`src/rtl/rob_pkg.sv`:
```
// Shared types for the read-response ordering path: the R beat layout, the
// burst-arbiter state encoding and a round-robin pointer helper.
package rob_pkg;

    localparam int ROB_ID_WIDTH   = 4;
    localparam int ROB_DATA_WIDTH = 64;
    localparam int ROB_RESP_WIDTH = 2;

    typedef struct packed {
        logic [ROB_ID_WIDTH-1:0]   id;
        logic [ROB_DATA_WIDTH-1:0] data;
        logic [ROB_RESP_WIDTH-1:0] resp;
        logic                      last;
    } r_beat_t;

    typedef enum logic {
        IDLE  = 1'b0,
        BURST = 1'b1
    } arb_state_t;

    // Index of the source that follows idx in round-robin order.
    function automatic int rr_next(input int idx, input int n);
        return (idx + 1 >= n) ? 0 : idx + 1;
    endfunction

endpackage

```
`src/rtl/r_if.sv`:
```
// AXI R-channel beat bundle with a valid/ready handshake.
interface r_if #(
    parameter int ID_WIDTH   = 4,
    parameter int DATA_WIDTH = 64,
    parameter int RESP_WIDTH = 2
);
    logic                  valid;
    logic                  ready;
    logic [ID_WIDTH-1:0]   id;
    logic [DATA_WIDTH-1:0] data;
    logic [RESP_WIDTH-1:0] resp;
    logic                  last;

    modport sender (
        output valid,
        output id,
        output data,
        output resp,
        output last,
        input  ready
    );

    modport receiver (
        input  valid,
        input  id,
        input  data,
        input  resp,
        input  last,
        output ready
    );
endinterface

```
`src/rtl/rr_pick.sv`:
```
// Combinational rotate-priority selector: the first set request at or after
// ptr (wrapping) wins; returns it as one-hot and as an index.
module rr_pick #(
    parameter int N     = 4,
    parameter int IDX_W = (N > 1) ? $clog2(N) : 1
) (
    input  logic [N-1:0]     req,
    input  logic [IDX_W-1:0] ptr,
    output logic [N-1:0]     grant,
    output logic [IDX_W-1:0] idx,
    output logic             any
);

    logic [IDX_W-1:0] cand [N];
    logic [N-1:0]     hit;

    // cand[k] is the source visited k-th when the search starts at ptr.
    genvar gi;
    generate
        for (gi = 0; gi < N; gi++) begin : g_off
            logic [IDX_W:0] sum;
            assign sum      = {1'b0, ptr} + (IDX_W+1)'(gi);
            assign cand[gi] = (sum >= (IDX_W+1)'(N)) ? IDX_W'(sum - (IDX_W+1)'(N))
                                                     : sum[IDX_W-1:0];
            assign hit[gi]  = req[cand[gi]];
        end
    endgenerate

    always_comb begin
        idx = '0;
        for (int k = N - 1; k >= 0; k--) begin
            if (hit[k]) begin
                idx = cand[k];
            end
        end
    end

    assign any   = |req;
    assign grant = any ? (N'(1) << idx) : '0;

endmodule

```
`src/rtl/r_burst_arbiter.sv`:
```
// Burst-locked round-robin arbiter sharing one R path among NUM_SRC beat
// sources, with a single registered output stage at full throughput.
module r_burst_arbiter
    import rob_pkg::*;
#(
    parameter int NUM_SRC    = 4,
    parameter int ID_WIDTH   = 4,
    parameter int DATA_WIDTH = 64,
    parameter int RESP_WIDTH = 2
) (
    input  logic                             clk,
    input  logic                             rst,
    input  logic [NUM_SRC-1:0]               src_valid,
    output logic [NUM_SRC-1:0]               src_ready,
    input  logic [NUM_SRC*ID_WIDTH-1:0]      src_id,
    input  logic [NUM_SRC*DATA_WIDTH-1:0]    src_data,
    input  logic [NUM_SRC*RESP_WIDTH-1:0]    src_resp,
    input  logic [NUM_SRC-1:0]               src_last,
    r_if.sender                              r_out,
    output logic [$clog2(NUM_SRC)-1:0]       grant_idx,
    output logic                             burst_active
);

    localparam int IDX_W = $clog2(NUM_SRC);

    typedef struct packed {
        logic [ID_WIDTH-1:0]   id;
        logic [DATA_WIDTH-1:0] data;
        logic [RESP_WIDTH-1:0] resp;
        logic                  last;
    } beat_t;

    arb_state_t       state_reg;
    logic [IDX_W-1:0] ptr_reg;
    logic [IDX_W-1:0] grant_reg;
    logic             burst_reg;
    logic             out_valid_reg;
    beat_t            out_beat_reg;

    beat_t            src_beat [NUM_SRC];
    logic [NUM_SRC-1:0] pick_grant;
    logic [IDX_W-1:0] pick_idx;
    logic             pick_any;

    logic             can_load;
    logic             accept;
    logic [IDX_W-1:0] sel_idx;
    beat_t            sel_beat;
    logic [IDX_W-1:0] ptr_next;

    genvar gi;
    generate
        for (gi = 0; gi < NUM_SRC; gi++) begin : g_unpack
            assign src_beat[gi] = {src_id[gi*ID_WIDTH +: ID_WIDTH],
                                   src_data[gi*DATA_WIDTH +: DATA_WIDTH],
                                   src_resp[gi*RESP_WIDTH +: RESP_WIDTH],
                                   src_last[gi]};
        end
    endgenerate

    rr_pick #(
        .N     (NUM_SRC),
        .IDX_W (IDX_W)
    ) u_pick (
        .req   (src_valid),
        .ptr   (ptr_reg),
        .grant (pick_grant),
        .idx   (pick_idx),
        .any   (pick_any)
    );

    assign can_load = ~out_valid_reg | r_out.ready;

    // While locked, only the granted source is offered the slot; otherwise the
    // round-robin winner is. Downstream backpressure blocks everyone at once.
    always_comb begin
        src_ready = '0;
        if (rst) begin
            src_ready = '0;
        end else if (state_reg == BURST) begin
            src_ready[grant_reg] = can_load;
        end else if (pick_any && can_load) begin
            src_ready = pick_grant;
        end
    end

    assign accept   = |(src_valid & src_ready);
    assign sel_idx  = (state_reg == BURST) ? grant_reg : pick_idx;
    assign sel_beat = src_beat[sel_idx];
    assign ptr_next = IDX_W'(rr_next(int'(sel_idx), NUM_SRC));

    always_ff @(posedge clk or posedge rst) begin
        if (rst) begin
            state_reg     <= IDLE;
            ptr_reg       <= '0;
            grant_reg     <= '0;
            burst_reg     <= 1'b0;
            out_valid_reg <= 1'b0;
            out_beat_reg  <= '0;
        end else begin
            if (can_load) begin
                out_valid_reg <= accept;
                if (accept) begin
                    out_beat_reg <= sel_beat;
                end
            end
            case (state_reg)
                IDLE: begin
                    if (accept) begin
                        if (sel_beat.last) begin
                            ptr_reg <= ptr_next;
                        end else begin
                            state_reg <= BURST;
                            grant_reg <= pick_idx;
                            burst_reg <= 1'b1;
                        end
                    end
                end
                BURST: begin
                    if (accept && sel_beat.last) begin
                        state_reg <= IDLE;
                        burst_reg <= 1'b0;
                        ptr_reg   <= ptr_next;
                    end
                end
            endcase
        end
    end

    assign r_out.valid  = out_valid_reg;
    assign r_out.id     = out_beat_reg.id;
    assign r_out.data   = out_beat_reg.data;
    assign r_out.resp   = out_beat_reg.resp;
    assign r_out.last   = out_beat_reg.last;
    assign grant_idx    = grant_reg;
    assign burst_active = burst_reg;

endmodule

```
`src/flat_wrapper.sv`:
```
// flat-port wrapper written by rule: the top's interface ports become plain ports
module r_burst_arbiter_flat import rob_pkg::*;
#(
    parameter int NUM_SRC    = 4,
    parameter int ID_WIDTH   = 4,
    parameter int DATA_WIDTH = 64,
    parameter int RESP_WIDTH = 2
)
  (clk, rst, src_valid, src_ready, src_id, src_data, src_resp, src_last, grant_idx, burst_active, r_out_valid, r_out_id, r_out_data, r_out_resp, r_out_last, r_out_ready);
  r_if #(.ID_WIDTH(ID_WIDTH), .DATA_WIDTH(DATA_WIDTH), .RESP_WIDTH(RESP_WIDTH)) r_out_i ();
  input  logic clk;
  input  logic rst;
  input  logic [NUM_SRC-1:0] src_valid;
  output logic [NUM_SRC-1:0] src_ready;
  input  logic [NUM_SRC*ID_WIDTH-1:0] src_id;
  input  logic [NUM_SRC*DATA_WIDTH-1:0] src_data;
  input  logic [NUM_SRC*RESP_WIDTH-1:0] src_resp;
  input  logic [NUM_SRC-1:0] src_last;
  output logic [$clog2(NUM_SRC)-1:0] grant_idx;
  output logic burst_active;
  output wire logic [$bits(r_out_i.valid)-1:0] r_out_valid;
  output wire logic [$bits(r_out_i.id)-1:0] r_out_id;
  output wire logic [$bits(r_out_i.data)-1:0] r_out_data;
  output wire logic [$bits(r_out_i.resp)-1:0] r_out_resp;
  output wire logic [$bits(r_out_i.last)-1:0] r_out_last;
  input wire logic [$bits(r_out_i.ready)-1:0] r_out_ready;
  assign r_out_valid = r_out_i.valid;
  assign r_out_id = r_out_i.id;
  assign r_out_data = r_out_i.data;
  assign r_out_resp = r_out_i.resp;
  assign r_out_last = r_out_i.last;
  assign r_out_i.ready = r_out_ready;
  r_burst_arbiter #(.NUM_SRC(NUM_SRC), .ID_WIDTH(ID_WIDTH), .DATA_WIDTH(DATA_WIDTH), .RESP_WIDTH(RESP_WIDTH)) u_core (.clk(clk), .rst(rst), .src_valid(src_valid), .src_ready(src_ready), .src_id(src_id), .src_data(src_data), .src_resp(src_resp), .src_last(src_last), .r_out(r_out_i), .grant_idx(grant_idx), .burst_active(burst_active));
endmodule
```
`config.mk`:
```
export PLATFORM = asap7
export DESIGN_NAME = r_burst_arbiter_flat
export DESIGN_NICKNAME = d
export VERILOG_FILES = /design/src/rtl/rob_pkg.sv /design/src/rtl/r_if.sv /design/src/rtl/rr_pick.sv /design/src/rtl/r_burst_arbiter.sv /design/src/flat_wrapper.sv
export SDC_FILE = /design/constraint.sdc
export NUM_CORES = 1
export LEC_CHECK = 0
export BUFFER_PORTS_ARGS = -buffer_cell BUFx2_ASAP7_75t_R
export CAP_MARGIN = 20
export CORE_MARGIN = 1
export CORE_UTILIZATION = 35
export CORNER = WC
export CTS_CLUSTER_DIAMETER = 50
export DETAILED_ROUTE_END_ITERATION = 10
export HOLD_SLACK_MARGIN = 15.0
export PLACE_DENSITY = 0.62
export SYNTH_ARGS = -nofsm -noshare
export SYNTH_HDL_FRONTEND = slang
export SYNTH_SLANG_ARGS = --single-unit
```
`constraint.sdc`:
```
# times in ps, capacitances in fF
create_clock -name clk -period 888 [get_ports clk]
set_input_delay 133.2 -clock clk [delete_from_list [all_inputs] [get_ports clk]]
set_output_delay 133.2 -clock clk [all_outputs]
set_load 0.5 [all_outputs]
```
### Word-level counts from Yosys, hierarchy flattened

Index checks and enable logic that the tools add are counted.

* bits in registers: 78
* bits of input ports: 291
* output and inout port bits: 79
* logic and storage cells: 89

* add/sub/neg operators: 8
* magnitude comparators: 12
* eq/ne operators: 4
* shift operators: 1
* muxes and demuxes: 39
* bitwise gates (word level): 7
* reductions and logical operators: 9

Operators with widths (number)
* $bmux W71 S2: 1
* $mux W71: 2
* $mux W2: 13
* $mux W4: 4
* $ge A3 B3 Y1 const B: 5
* $lt A2 B3 Y1 const B: 5
* $mux W1: 11
* $reduce_and A3 Y1: 3
* $and A4 B4 Y4: 2
* $bmux W1 S2: 4
* $reduce_or A4 Y1: 2
* $sub A2 B1 Y2 const B: 4
* $add A2 B1 Y3 const B: 2
* $add A2 B2 Y3 const B: 2
* $ne A2 B1 Y1 const B: 2
* $ne A2 B2 Y1 const B: 2
* $pmux W1 S2: 2
* $pmux W2 S2: 1
* $shl A1 B2 Y4 const A: 1
* $ge A2 B3 Y1 const B: 1
* $logic_and A1 B1 Y1: 3
* $not A1 Y1: 3
* $not A2 Y3: 1
* $demux W1 S2: 1
* other kinds (3): 3

### Logic depth before layout (Yosys ltp)

Gate-level depths: netlist (run 1).

* word-level depth: 19
* mapped depth: 10
* mapped depth without buffers: 8

### Cells and area by module

A second synthesis (run 1) with hierarchy kept.

* cell total of the unflattened synthesis: 756
* area total of the unflattened synthesis: 91.912 um^2

Modules (own cells, without submodules)
* r_burst_arbiter: times used 1, cells each 724, area each 88.938 um^2, seq. area each 29.568 um^2
* rr_pick: times used 1, cells each 32, area each 2.974 um^2, seq. area each 0.000 um^2

### Worst setup path before layout (run 1)

OpenSTA, ideal clock, no wires.

* path type: input-to-reg
* from: input port rst
* to: register u_core.ptr_reg[0]
* setup time: 34.1 ps
* arrival time: 905.6 ps
* required time: 853.9 ps
* setup slack: -51.7 ps
* stages: 7
* path buffers: 1
* cell sequence: INVx1 AND4x1 AOI221x1 OR3x1 BUFx6f NAND2x1 OA21x2

* word-level cells in the longest chain between the ends: 6
* elaborated cells on any way between the ends: 7
* classes of those cells: 2 x eq/ne; 1 x mux; 1 x bitwise; 3 x reduce/logical

RTL lines
* start: declaration: line flat_wrapper.sv:12 `input logic rst;`
* $mux W4 *: line r_burst_arbiter.sv:78 `if (rst) begin`
* $and A4 B4 Y4 *: line r_burst_arbiter.sv:87 `assign accept = |(src_valid & src_ready);`
* $reduce_or A4 Y1 *: line r_burst_arbiter.sv:87
* $logic_and A1 B1 Y1: line r_burst_arbiter.sv:120 `if (accept && sel_beat.last) begin`
* $ne A2 B2 Y1 (no line)
* $reduce_and A3 Y1 (no line) *
* end signal: assignment: line r_burst_arbiter.sv:111 `ptr_reg <= ptr_next;`
* end signal: assignment: line r_burst_arbiter.sv:123 `ptr_reg <= ptr_next;`
* end: declaration: line r_burst_arbiter.sv:34 `logic [IDX_W-1:0] ptr_reg;`

Every way passes the cells marked *; elsewhere a longest branch is shown, timed or not.
A chain may end at the register's enable or synchronous reset.

### Worst setup path in the final report (run 1)

* from: register u_core.ptr_reg[1]
* to: output port src_ready[0]

* word-level cells in the longest chain between the ends: 14
* elaborated cells on any way between the ends: 32
* classes of those cells: 7 x add/sub; 4 x order compare; 1 x shift; 20 x mux

RTL lines
* $add A2 B2 Y3: line rr_pick.sv:22 `assign sum = {1'b0, ptr} + (IDX_W+1)'(gi);`
* $ge A3 B3 Y1 or $sub A2 B1 Y2 (tied branches): line rr_pick.sv:23 `assign cand[gi] = (sum >= (IDX_W+1)'(N)) ? IDX_W'(sum - (IDX_W+1)'(N))`
* $mux W2: line rr_pick.sv:23
* $bmux W1 S2: line rr_pick.sv:25 `assign hit[gi] = req[cand[gi]];`
* $mux W1 (implied by the code): line rr_pick.sv:25
* $mux W2 (3 in a row): line rr_pick.sv:32 `if (hit[k]) begin`
* $mux W2 *: line rr_pick.sv:32
* $shl A1 B2 Y4 *: line rr_pick.sv:39 `assign grant = any ? (N'(1) << idx) : '0;`
* $mux W4 *: line rr_pick.sv:39
* $mux W4 *: line r_burst_arbiter.sv:82 `end else if (pick_any && can_load) begin`
* $mux W4 *: line r_burst_arbiter.sv:80 `end else if (state_reg == BURST) begin`
* $mux W4 *: line r_burst_arbiter.sv:78
* end: declaration: line flat_wrapper.sv:14 `output logic [NUM_SRC-1:0] src_ready;`

Every way passes the cells marked *; elsewhere a longest branch is shown, timed or not. The select of a mux whose other input is x is not followed.

==> results.tsv, run 1 <==
stage	metric	value	unit
run_status	run_status	complete, no violations	
yosys	synthesis.instances	858	
detailed_routing	via_per_inst	6.36	
sta	skew	7.29	ps
floorplanning	boundaryPins	370	
power_and_ir_drop	p_leak	1.39	µW
clock_tree	postCtsSetupBuffers	0	
floorplanning	core	267	µm²
yosys	synth_area_leader_cell	DFFASRHQNx1	
clock_tree	clock_latency	96	ps
layout	largest_reg_flops	64	
floorplanning	design.die.area	342	µm²
sta	setup_ws	229	ps
clock_tree	h-tree-depth	3	
place	placed_cell_area	126	µm²
power_and_ir_drop	powerDensity	6740	nW/µm²
layout	drive_above_1_share	61.2	%
layout	fin_nets	1555	
floorplanning	initial_core_util	35.7	%
critical_path	worst_setup_path_start_kind	flop	
sta	finalMaxSlewViolations	0	
clock_tree	clk_path_buf_depth	2	
layout	postLayoutCellArea	127	µm²
detailed_routing	vias	8836	
job	max-cap-violations	0	
power_and_ir_drop	pwr-share-comb	74.9	%
detailed_routing	routedWlPerCell	2.02	µm
sta	period_needed	659	ps
global_route	busiest_layer	M2	
yosys	synth_compound_area_share	24.6	%
detailed_routing	first_iter_violations	162	
global_route	globalRouteOverflowTotal	0	
critical_path	cp-end-kind	output port	
detailed_routing	wl_m3	1.14	mm
critical_path	path_class	reg -> out	
power_and_ir_drop	vdd.ir_drop.worst	0.00243	V
sta	tns	0	ps
yosys	synthXorXnorAreaFrac	0.168	%
sta	tightest_slew	264	ps
clock_tree	cts_buffers	9	
clock_tree	clock-root-buffer	BUFx4	
detailed_routing	ant_nets	0	
global_route	use_m3	16.4	%
sta	finalCritPeriodShare	74.2	%
clock_tree	cts_hold_buffers	0	
yosys	synth_comb_area_leader	simple AND/OR/NAND/NOR gates	
sta	setup_viol	0	
yosys	ys_seq_elements	78	
critical_path	reg2regPathDepth	7	
yosys	synth-seq-area-share	31.0	%
place	io_buffers	369	
detailed_routing	wl_m2	1.04	mm
global_route	grt_util_m4	5.06	%
global_route	grt_pass1_vias	8254	
detailed_routing	drc	0	
power_and_ir_drop	p_seq_share	18.6	%
sta	rsz0062_at_grt	no	
power_and_ir_drop	internal-power	535	µW
clock_tree	cts-resized-gates	0	
min_path	worst_hold_path_type	in -> async	
layout	utilization	47.7	%
global_route	grt_usage	9.59	%
floorplanning	die-height	18.5	µm
yosys	ys_async_sr_fraction	100	%
clock_tree	path_clk_slew	38	ps
detailed_routing	dr_wl_m4	399	µm
yosys	ys_top_cells_by_count	289 x AND2x2, 151 x AO21x1, 82 x INVx1, 78 x DFFASRHQNx1, 76 x OA21x2	
floorplanning	floorplan.rows	60	
detailed_routing	wl	2.81	mm
critical_path	crit_path_end	src_ready[0]	
yosys	ys_top_cells_by_area	DFFASRHQNx1 31%, AND2x2 27%, AO21x1 14%	
sta	hold_viol	0	
global_route	grt_pass1_wl	4.23	mm
critical_path	r2r_end	u_core.r_out.data[12]	
critical_path	crit_path_max_fanout	7	
critical_path	worstPathArrival	526	ps
yosys	ys.flop_type	DFFASRHQNx1	
layout	syn_to_final_growth	33.7	%
critical_path	r2r_start	u_core.ptr_reg[1]	
clock_tree	cts_sinks	78	
power_and_ir_drop	switching_share	37.5	%
detailed_routing	drt_first_pass_iters	3	
power_and_ir_drop	power_frac_clock	6.5	%
yosys	yosysMostFrequentCell	AND2x2	
yosys	synth-adder-area-share	0	%
sta	max_freq	1.52	GHz
critical_path	crit_required	755	ps
layout	diodes	0	
global_route	use_m2	21.6	%
critical_path	rrSetupSlack	237	ps
power_and_ir_drop	switchingPower	321	µW
power_and_ir_drop	finalPower	858	µW
yosys	ys_types	24	
place	pre_cts_ws	225	ps
global_route	grt_max_degree	96	
critical_path	critPathLaunch	u_core.ptr_reg[1]	
sta	slew_headroom	17.4	%
clock_tree	cts_tree	done	
yosys	synth-simple-area-share	35.2	%
place	hpwlAfterDp	2.16	mm
floorplanning	chipWidth	18.5	µm
place	gp_congestion	0.561	
yosys	syn_area_per_cell	0.111	µm²
yosys	syn-cell-area	95.3	µm²
yosys	yosys_warnings	1	
yosys	netlist.area_leader.share	31.0	%
## layout make-up
class                      instances  area [µm²]
fill                            1573         140
tap                              120        3.50
multi-input combinational        631        57.2
timing repair buffer             382        28.1
inverter                          84        3.75
tie                               78        3.41
sequential                        78        29.6
clock buffer                      11        1.33
clock inverter                     5       0.481
## cell families (layout without fill, tap and decap cells)
group,count (synthesis),in the layout
xor gates and xnor gates,1,1
DFF,78,78
buffers and inverters,148,482
and+or+nand+nor,383,383
AOI/OAI and AO/OA,247,247
other,1,78
## routing by layer
layer / vias up / part of all wire [%]
M1: 3511 / -
M2: 4519 / 37
M3: 597 / 41
M4: 209 / 14
M5: 0 / 8.1
M6: 0 / 0
M7: - / 0
## how the worst min path moves through the flow
stage / cells past startpoint / startpoint / to / slack (ps)
2_1_floorplan: 1 / u_core.r_out.last / u_core.r_out.last / 79
5_1_grt: 3 / r_out_ready / u_core.r_out.valid / 69
6_report: 2 / rst / u_core.grant_idx[0] / 71
3_5_place_dp: 1 / u_core.r_out.last / u_core.r_out.last / 85
3_3_place_gp: 1 / u_core.r_out.last / u_core.r_out.last / 84
4_1_cts: 3 / r_out_ready / u_core.r_out.valid / 72
## layout by cell type, fill, tap and decap left out
cell / instances
OAI21x1: 2
INVx4: 2
AO21x1: 150
AO221x2: 1
BUFx3: 3
BUFx2: 375
AO32x1: 6
TIEHIx1: 78
INVx1: 81
INVx2: 2
BUFx4: 9
NAND2x1: 9
OA211x2: 4
OR2x2: 3
AO221x1: 1
INVx6: 1
INVx3: 1
XNOR2x2: 1
INVx5: 2
BUFx5: 2
DFFASRHQNx1: 78
AND4x1: 1
AOI21x1: 4
NOR2x1: 4
OA21x2: 76
OR3x1: 73
AO21x2: 2
BUFx10: 2
AOI221x1: 1
AND3x1: 3
BUFx6f: 2
OR4x1: 1
AND2x2: 289
## power by group through the flow
stage	Combinational (µW)	Sequential (µW)	Clock (µW)
detailed placement	647	162	0
floorplan	549	157	0
finish	642	159	56.1
global route	680	161	59.7
CTS	648	159	56.9
global placement	646	162	0
## metrics by stage
stage | hold slack [ps] | std cells
final | 70.8 | 1389
after global routing | 68.5 | 1389
after CTS | 72.0 | 1389
after detailed placement | 84.9 | 1373
after global placement | 83.9 | 1373
after floorplan | 78.9 | 935
## critical path, cell delays in order, from the launching register on
cell	delay, ps
DFFASRHQNx1	133
INVx1	34
AO21x1	49
AOI21x1	41
AND2x2	49
INVx1	18
AO32x1	43
AND2x2	31
BUFx2	29
Power figures use the tool's default switching activity.
==> inputs of run 2 (changes only) <==
- PLACE_DENSITY: 0.62 -> 0.6
- clock period: 888 -> 620 ps (I/O delays scaled with it)
==> results.tsv, run 2 (synthesis gave the netlist of run 1 again) <==
stage	metric	value	unit	change
global_route	grt_pass1_wl	4.29	mm	+1.4%
power_and_ir_drop	internal-power	775	µW	+45%
sta	skew	7.44	ps	+0.142 ps
clock_tree	h-tree-depth	3		unchanged
critical_path	crit_path_max_fanout	5		-2
floorplanning	design.die.area	342	µm²	unchanged
layout	layout_common_cells	378 x BUFx2, 289 x AND2x2, 150 x AO21x1		
global_route	grt_pass1_vias	8366		+1.4%
sta	finalCritPeriodShare	95.3	%	
detailed_routing	first_iter_violations	152		-6.2%
sta	slew_headroom	27.2	%	+9.8 points
power_and_ir_drop	vdd.ir_drop.worst	0.00352	V	+45%
sta	rsz0062_at_grt	no		
layout	layout_commonest_cell	BUFx2		
detailed_routing	drt_first_pass_iters	2		-1
critical_path	path_class	reg -> out		
sta	max_freq	1.69	GHz	
power_and_ir_drop	pwr-share-comb	75.6	%	+0.7 points
place	io_buffers	369		unchanged
critical_path	crit_required	527	ps	-228 ps
floorplanning	core	267	µm²	unchanged
power_and_ir_drop	switching_share	37.3	%	-0.14 points
layout	fin_nets	1567		+0.77%
place	hpwlAfterDp	2.20	mm	+1.9%
layout	fillers	1603		+1.9%
detailed_routing	wl	2.82	mm	+0.57%
sta	tightest_slew	233	ps	-31.3 ps
power_and_ir_drop	power_frac_clock	6.1	%	-0.4 points
floorplanning	chipWidth	18.5	µm	unchanged
sta	tns	0	ps	unchanged
power_and_ir_drop	powerDensity	9640	nW/µm²	+43%
global_route	globalRouteOverflowTotal	0		unchanged
layout	diodes	0		unchanged
critical_path	worstPathArrival	498	ps	-28 ps
floorplanning	initial_core_util	35.7	%	unchanged
critical_path	cp-end-kind	output port		
power_and_ir_drop	p_leak	1.42	µW	+1.7%
sta	hold_viol	0		unchanged
run_status	run_status	complete, no violations		
floorplanning	floorplan.rows	60		unchanged
critical_path	worst_setup_path_start_kind	flop		
clock_tree	cts_buffers	9		unchanged
detailed_routing	routedWlPerCell	2.02	µm	-0.22%
detailed_routing	ant_nets	0		unchanged
layout	drive_above_1_share	61.6	%	+0.33 points
place	pre_cts_ws	58.4	ps	-166 ps
sta	setup_viol	0		unchanged
sta	setup_ws	29.2	ps	-200 ps
sta	period_needed	591	ps	
clock_tree	clock-root-buffer	BUFx4		
sta	finalMaxSlewViolations	0		unchanged
clock_tree	path_clk_slew	39	ps	about the same
clock_tree	cts_sinks	78		unchanged
detailed_routing	drc	0		unchanged
detailed_routing	vias	8906		+0.79%
clock_tree	cts-resized-gates	0		unchanged
power_and_ir_drop	p_seq_share	18.3	%	-0.3 points
detailed_routing	via_per_inst	6.36		about the same
clock_tree	clk_path_buf_depth	2		unchanged
place	gp_congestion	0.567		+1.1%
layout	largest_reg_flops	64		unchanged
floorplanning	boundaryPins	370		unchanged
clock_tree	clock_latency	95	ps	about the same
floorplanning	die-height	18.5	µm	unchanged
job	max-cap-violations	0		unchanged
power_and_ir_drop	switchingPower	462	µW	+44%
clock_tree	cts_tree	done		
min_path	worst_hold_path_type	in -> async		
layout	syn_to_final_growth	34.9	%	
global_route	grt_max_degree	72		-25%
global_route	grt_usage	9.70	%	+0.12 points
-- run 2: routing by layer --
layer  vias to the layer above  wire [µm]  track usage, %
M7                           -          0               0
M6                           0          0               0
M5                           0        240            5.05
M4                         227        416            5.86
M3                         602       1140            16.5
M2                        4543       1020            21.0
M1                        3534          -               -
-- run 2: per-stage QoR --
stage	util [%]	power [µW]	cells	hold slack, ps	instance area (µm²)
6_report	48.2	1240	1400	33.3	129
5_1_grt	48.2	1300	1400	24.7	129
4_1_cts	48.1	1250	1397	28.7	128
3_5_place_dp	47.4	1170	1381	84.7	127
3_3_place_gp	47.4	1170	1381	85.8	127
2_1_floorplan	-	1010	935	78.9	98.6
-- run 2: power groups by stage --
stage	registers, µW	logic (µW)	clock network [µW]
floorplan	225	786	0
global placement	230	936	0
detailed placement	231	938	0
CTS	228	941	77.6
global route	230	989	81.3
finish	227	936	75.9
-- run 2: path summary, 6_finish.rpt --
check | start | end | slack, ps | cells after the start
setup / recovery | u_core.ptr_reg[1] | src_ready[2] | 29 | 8
hold / removal | rst | u_core.r_out.data[26] | 33 | 3
setup reg to reg | u_core.ptr_reg[1] | u_core.r_out.data[5] | 32 | 9
hold reg to reg | u_core.r_out.last | u_core.r_out.last | 85 | 1
max in group asynchronous | rst | u_core.r_out.data[59] | 429 | 4
min in group clk | r_out_ready | u_core.r_out.valid | 40 | 3
-- run 2: worst max-delay path: stages, from the launching register on --
cell	delay, ps
DFFASRHQNx1	117
BUFx3	44
AND3x1	29
AOI21x1	41
AND2x2	50
INVx1	17
AO32x1	45
AND2x2	31
BUFx2	27
-- run 2: what timing repair did --
action | CTS | global route
setup buffers | 0 | 3
endpoints found under the hold margin | 1 | 0
setup endpoints to repair | 0 | 2
hold buffers | 1 | 0
-- run 2: layout make-up --
cell class,instances,area [µm²],area share [%]
clock buffers,11,1.33,1.03
clock inverters,4,0.350,0.272
inverters,84,3.75,2.92
multi-input cells,631,57.2,44.5
flip-flops and latches,78,29.6,23.0
well taps,120,3.50,2.72
tie cells,78,3.41,2.65
repair buffers,394,29.5,22.9
==> inputs of run 3 (changes only) <==
- clock period: 620 -> 634 ps (I/O delays scaled with it)
==> results.tsv, run 3 (synthesis gave the netlist of run 1 again) <==
stage	metric	value	unit	change
run_status	run_status	complete, no violations		
detailed_routing	vias	8883		-0.26%
power_and_ir_drop	pwr-share-comb	75.2	%	-0.4 points
sta	finalMaxSlewViolations	0		unchanged
clock_tree	cts_tree	done		
clock_tree	postCtsSetupBuffers	0		unchanged
layout	drive_above_1_share	61.4	%	-0.18 points
global_route	globalRouteOverflowTotal	0		unchanged
clock_tree	cts_sinks	78		unchanged
sta	hold_viol	0		unchanged
global_route	grt_pass1_wl	4.39	mm	+2.3%
floorplanning	design.die.area	342	µm²	unchanged
place	hpwlAfterDp	2.21	mm	+0.44%
sta	setup_viol	0		unchanged
layout	utilization	47.9	%	-0.26 points
detailed_routing	wl	2.89	mm	+2.3%
layout	layout_commonest_cell	BUFx2		
sta	slew_headroom	32.2	%	+5.0 points
critical_path	cp-end-kind	output port		
layout	syn_to_final_growth	34.2	%	
floorplanning	floorplan.rows	60		unchanged
floorplanning	core	267	µm²	unchanged
critical_path	r2r_end	u_core.r_out.data[61]		
power_and_ir_drop	switching_share	37.4	%	+0.10 points
floorplanning	die-height	18.5	µm	unchanged
global_route	grt_max_degree	79		+9.7%
min_path	hold_end	u_core.r_out.valid		
sta	max_freq	1.65	GHz	
critical_path	worst_setup_path_start_kind	flop		
detailed_routing	drt_first_pass_iters	3		+1
layout	diodes	0		unchanged
layout	fin_nets	1560		-0.45%
min_path	worst_hold_path_type	in -> reg		
detailed_routing	drc	0		unchanged
clock_tree	path_clk_slew	41	ps	about the same
min_path	min-delay-start	r_out_ready		
place	io_buffers	369		unchanged
power_and_ir_drop	p_leak	1.40	µW	-0.97%
detailed_routing	routedWlPerCell	2.07	µm	+2.7%
min_path	worstHoldPathCells	3		
critical_path	worstPathArrival	512	ps	+14 ps
layout	largest_reg_flops	64		unchanged
power_and_ir_drop	switchingPower	450	µW	-2.8%
global_route	grt_usage	10.0	%	+0.31 points
layout	fillers	1573		-1.9%
critical_path	crit_path_max_fanout	7		+2
power_and_ir_drop	p_seq_share	18.4	%	about the same
clock_tree	cts_buffers	9		unchanged
critical_path	r2r_start	u_core.ptr_reg[1]		
place	gp_congestion	0.567		about the same
critical_path	path_class	reg -> out		
power_and_ir_drop	power_frac_clock	6.4	%	+0.3 points
detailed_routing	first_iter_violations	85		-44%
sta	finalCritPeriodShare	95.8	%	
global_route	grt_pass1_vias	8481		+1.4%
sta	skew	7.71	ps	+0.272 ps
power_and_ir_drop	internal-power	750	µW	-3.2%
clock_tree	h-tree-depth	3		unchanged
sta	tightest_slew	217	ps	-16.1 ps
clock_tree	clock-root-buffer	BUFx4		
critical_path	reg2regPathDepth	8		-1
clock_tree	clk_path_buf_depth	2		unchanged
sta	rsz0062_at_grt	no		
clock_tree	clock_latency	95	ps	about the same
floorplanning	initial_core_util	35.7	%	unchanged
floorplanning	boundaryPins	370		unchanged
critical_path	rrSetupSlack	59	ps	+27 ps
power_and_ir_drop	powerDensity	9400	nW/µm²	-2.5%
detailed_routing	ant_nets	0		unchanged
floorplanning	chipWidth	18.5	µm	unchanged
critical_path	crit_required	539	ps	+12 ps
sta	period_needed	607	ps	
sta	tns	0	ps	unchanged
layout	layout_common_cells	375 x BUFx2, 289 x AND2x2, 150 x AO21x1		
power_and_ir_drop	vdd.ir_drop.worst	0.00357	V	+1.4%
detailed_routing	via_per_inst	6.37		+0.17%
job	max-cap-violations	0		unchanged
critical_path	critPathLaunch	u_core.ptr_reg[1]		
==> run 3: cell count changes in the layout (fill, tap and decap cells not counted), sizes merged <==
cell	before	now
BUF	405	399
==> run 3: worst max path at each step <==
stage	cells after the start	slack, ps	endpoint
finish	8	27	src_ready[2]
global route	8	4	src_ready[2]
CTS	8	23	src_ready[2]
detailed placement	10	69	u_core.r_out.id[2]
global placement	10	74	u_core.r_out.data[1]
floorplan	7	67	u_core.ptr_reg[0]
==> run 3: what timing repair did <==
action | CTS | global route
gates resized for setup | 0 | 0
endpoints found under the hold margin | 7 | 0
hold buffers | 1 | 0
==> run 3: layout make-up <==
class                   instances  area (µm²)  share of cell area [%]
flip-flops and latches         78        29.6                    23.1
well taps                     120        3.50                    2.74
multi-input cells             631        57.2                    44.7
repair buffers                387        28.7                    22.5
inverters                      84        3.75                    2.93
clock inverters                 4       0.335                   0.262
clock buffers                  12        1.40                    1.09
tie cells                      78        3.41                    2.67
==> run 3: power by group through the flow <==
| stage | logic (µW) | clock network [µW] | registers (µW) |
|---|---|---|---|
| after floorplan | 769 | 0 | 220 |
| after global placement | 906 | 0 | 224 |
| after detailed placement | 909 | 0 | 225 |
| after CTS | 912 | 77.9 | 222 |
| after global routing | 956 | 81.6 | 224 |
| final | 903 | 76.7 | 222 |
==> run 3: per-stage QoR <==
stage | cells | total power (µW) | hold WS, ps | worst slack, ps | area (µm²)
2_1_floorplan | 935 | 989 | 78.9 | 67.3 | 98.6
3_3_place_gp | 1377 | 1130 | 84.3 | 74.2 | 126
3_5_place_dp | 1377 | 1130 | 85.2 | 68.6 | 126
4_1_cts | 1394 | 1210 | 33.6 | 23.1 | 128
5_1_grt | 1394 | 1260 | 31.4 | 4.07 | 128
6_report | 1394 | 1200 | 37.1 | 26.7 | 128
==> run 3: worst max-delay path: stages, from the launching register on <==
cell and delay, ps:
DFFASRHQNx1 125, INVx1 31, AO21x1 49, AOI21x1 42, AND2x2 49, INVx1 18, AO32x1 44, AND2x2 30
BUFx2 28
==> run 3: layer usage <==
layer | up-vias | wire [µm] | track usage (%)
M6 | 0 | 0 | 0
M7 | - | 0 | 0
M2 | 4534 | 1080 | 22.3
M3 | 632 | 1170 | 17.3
M1 | 3521 | - | -
M5 | 0 | 227 | 4.55
M4 | 196 | 410 | 5.71
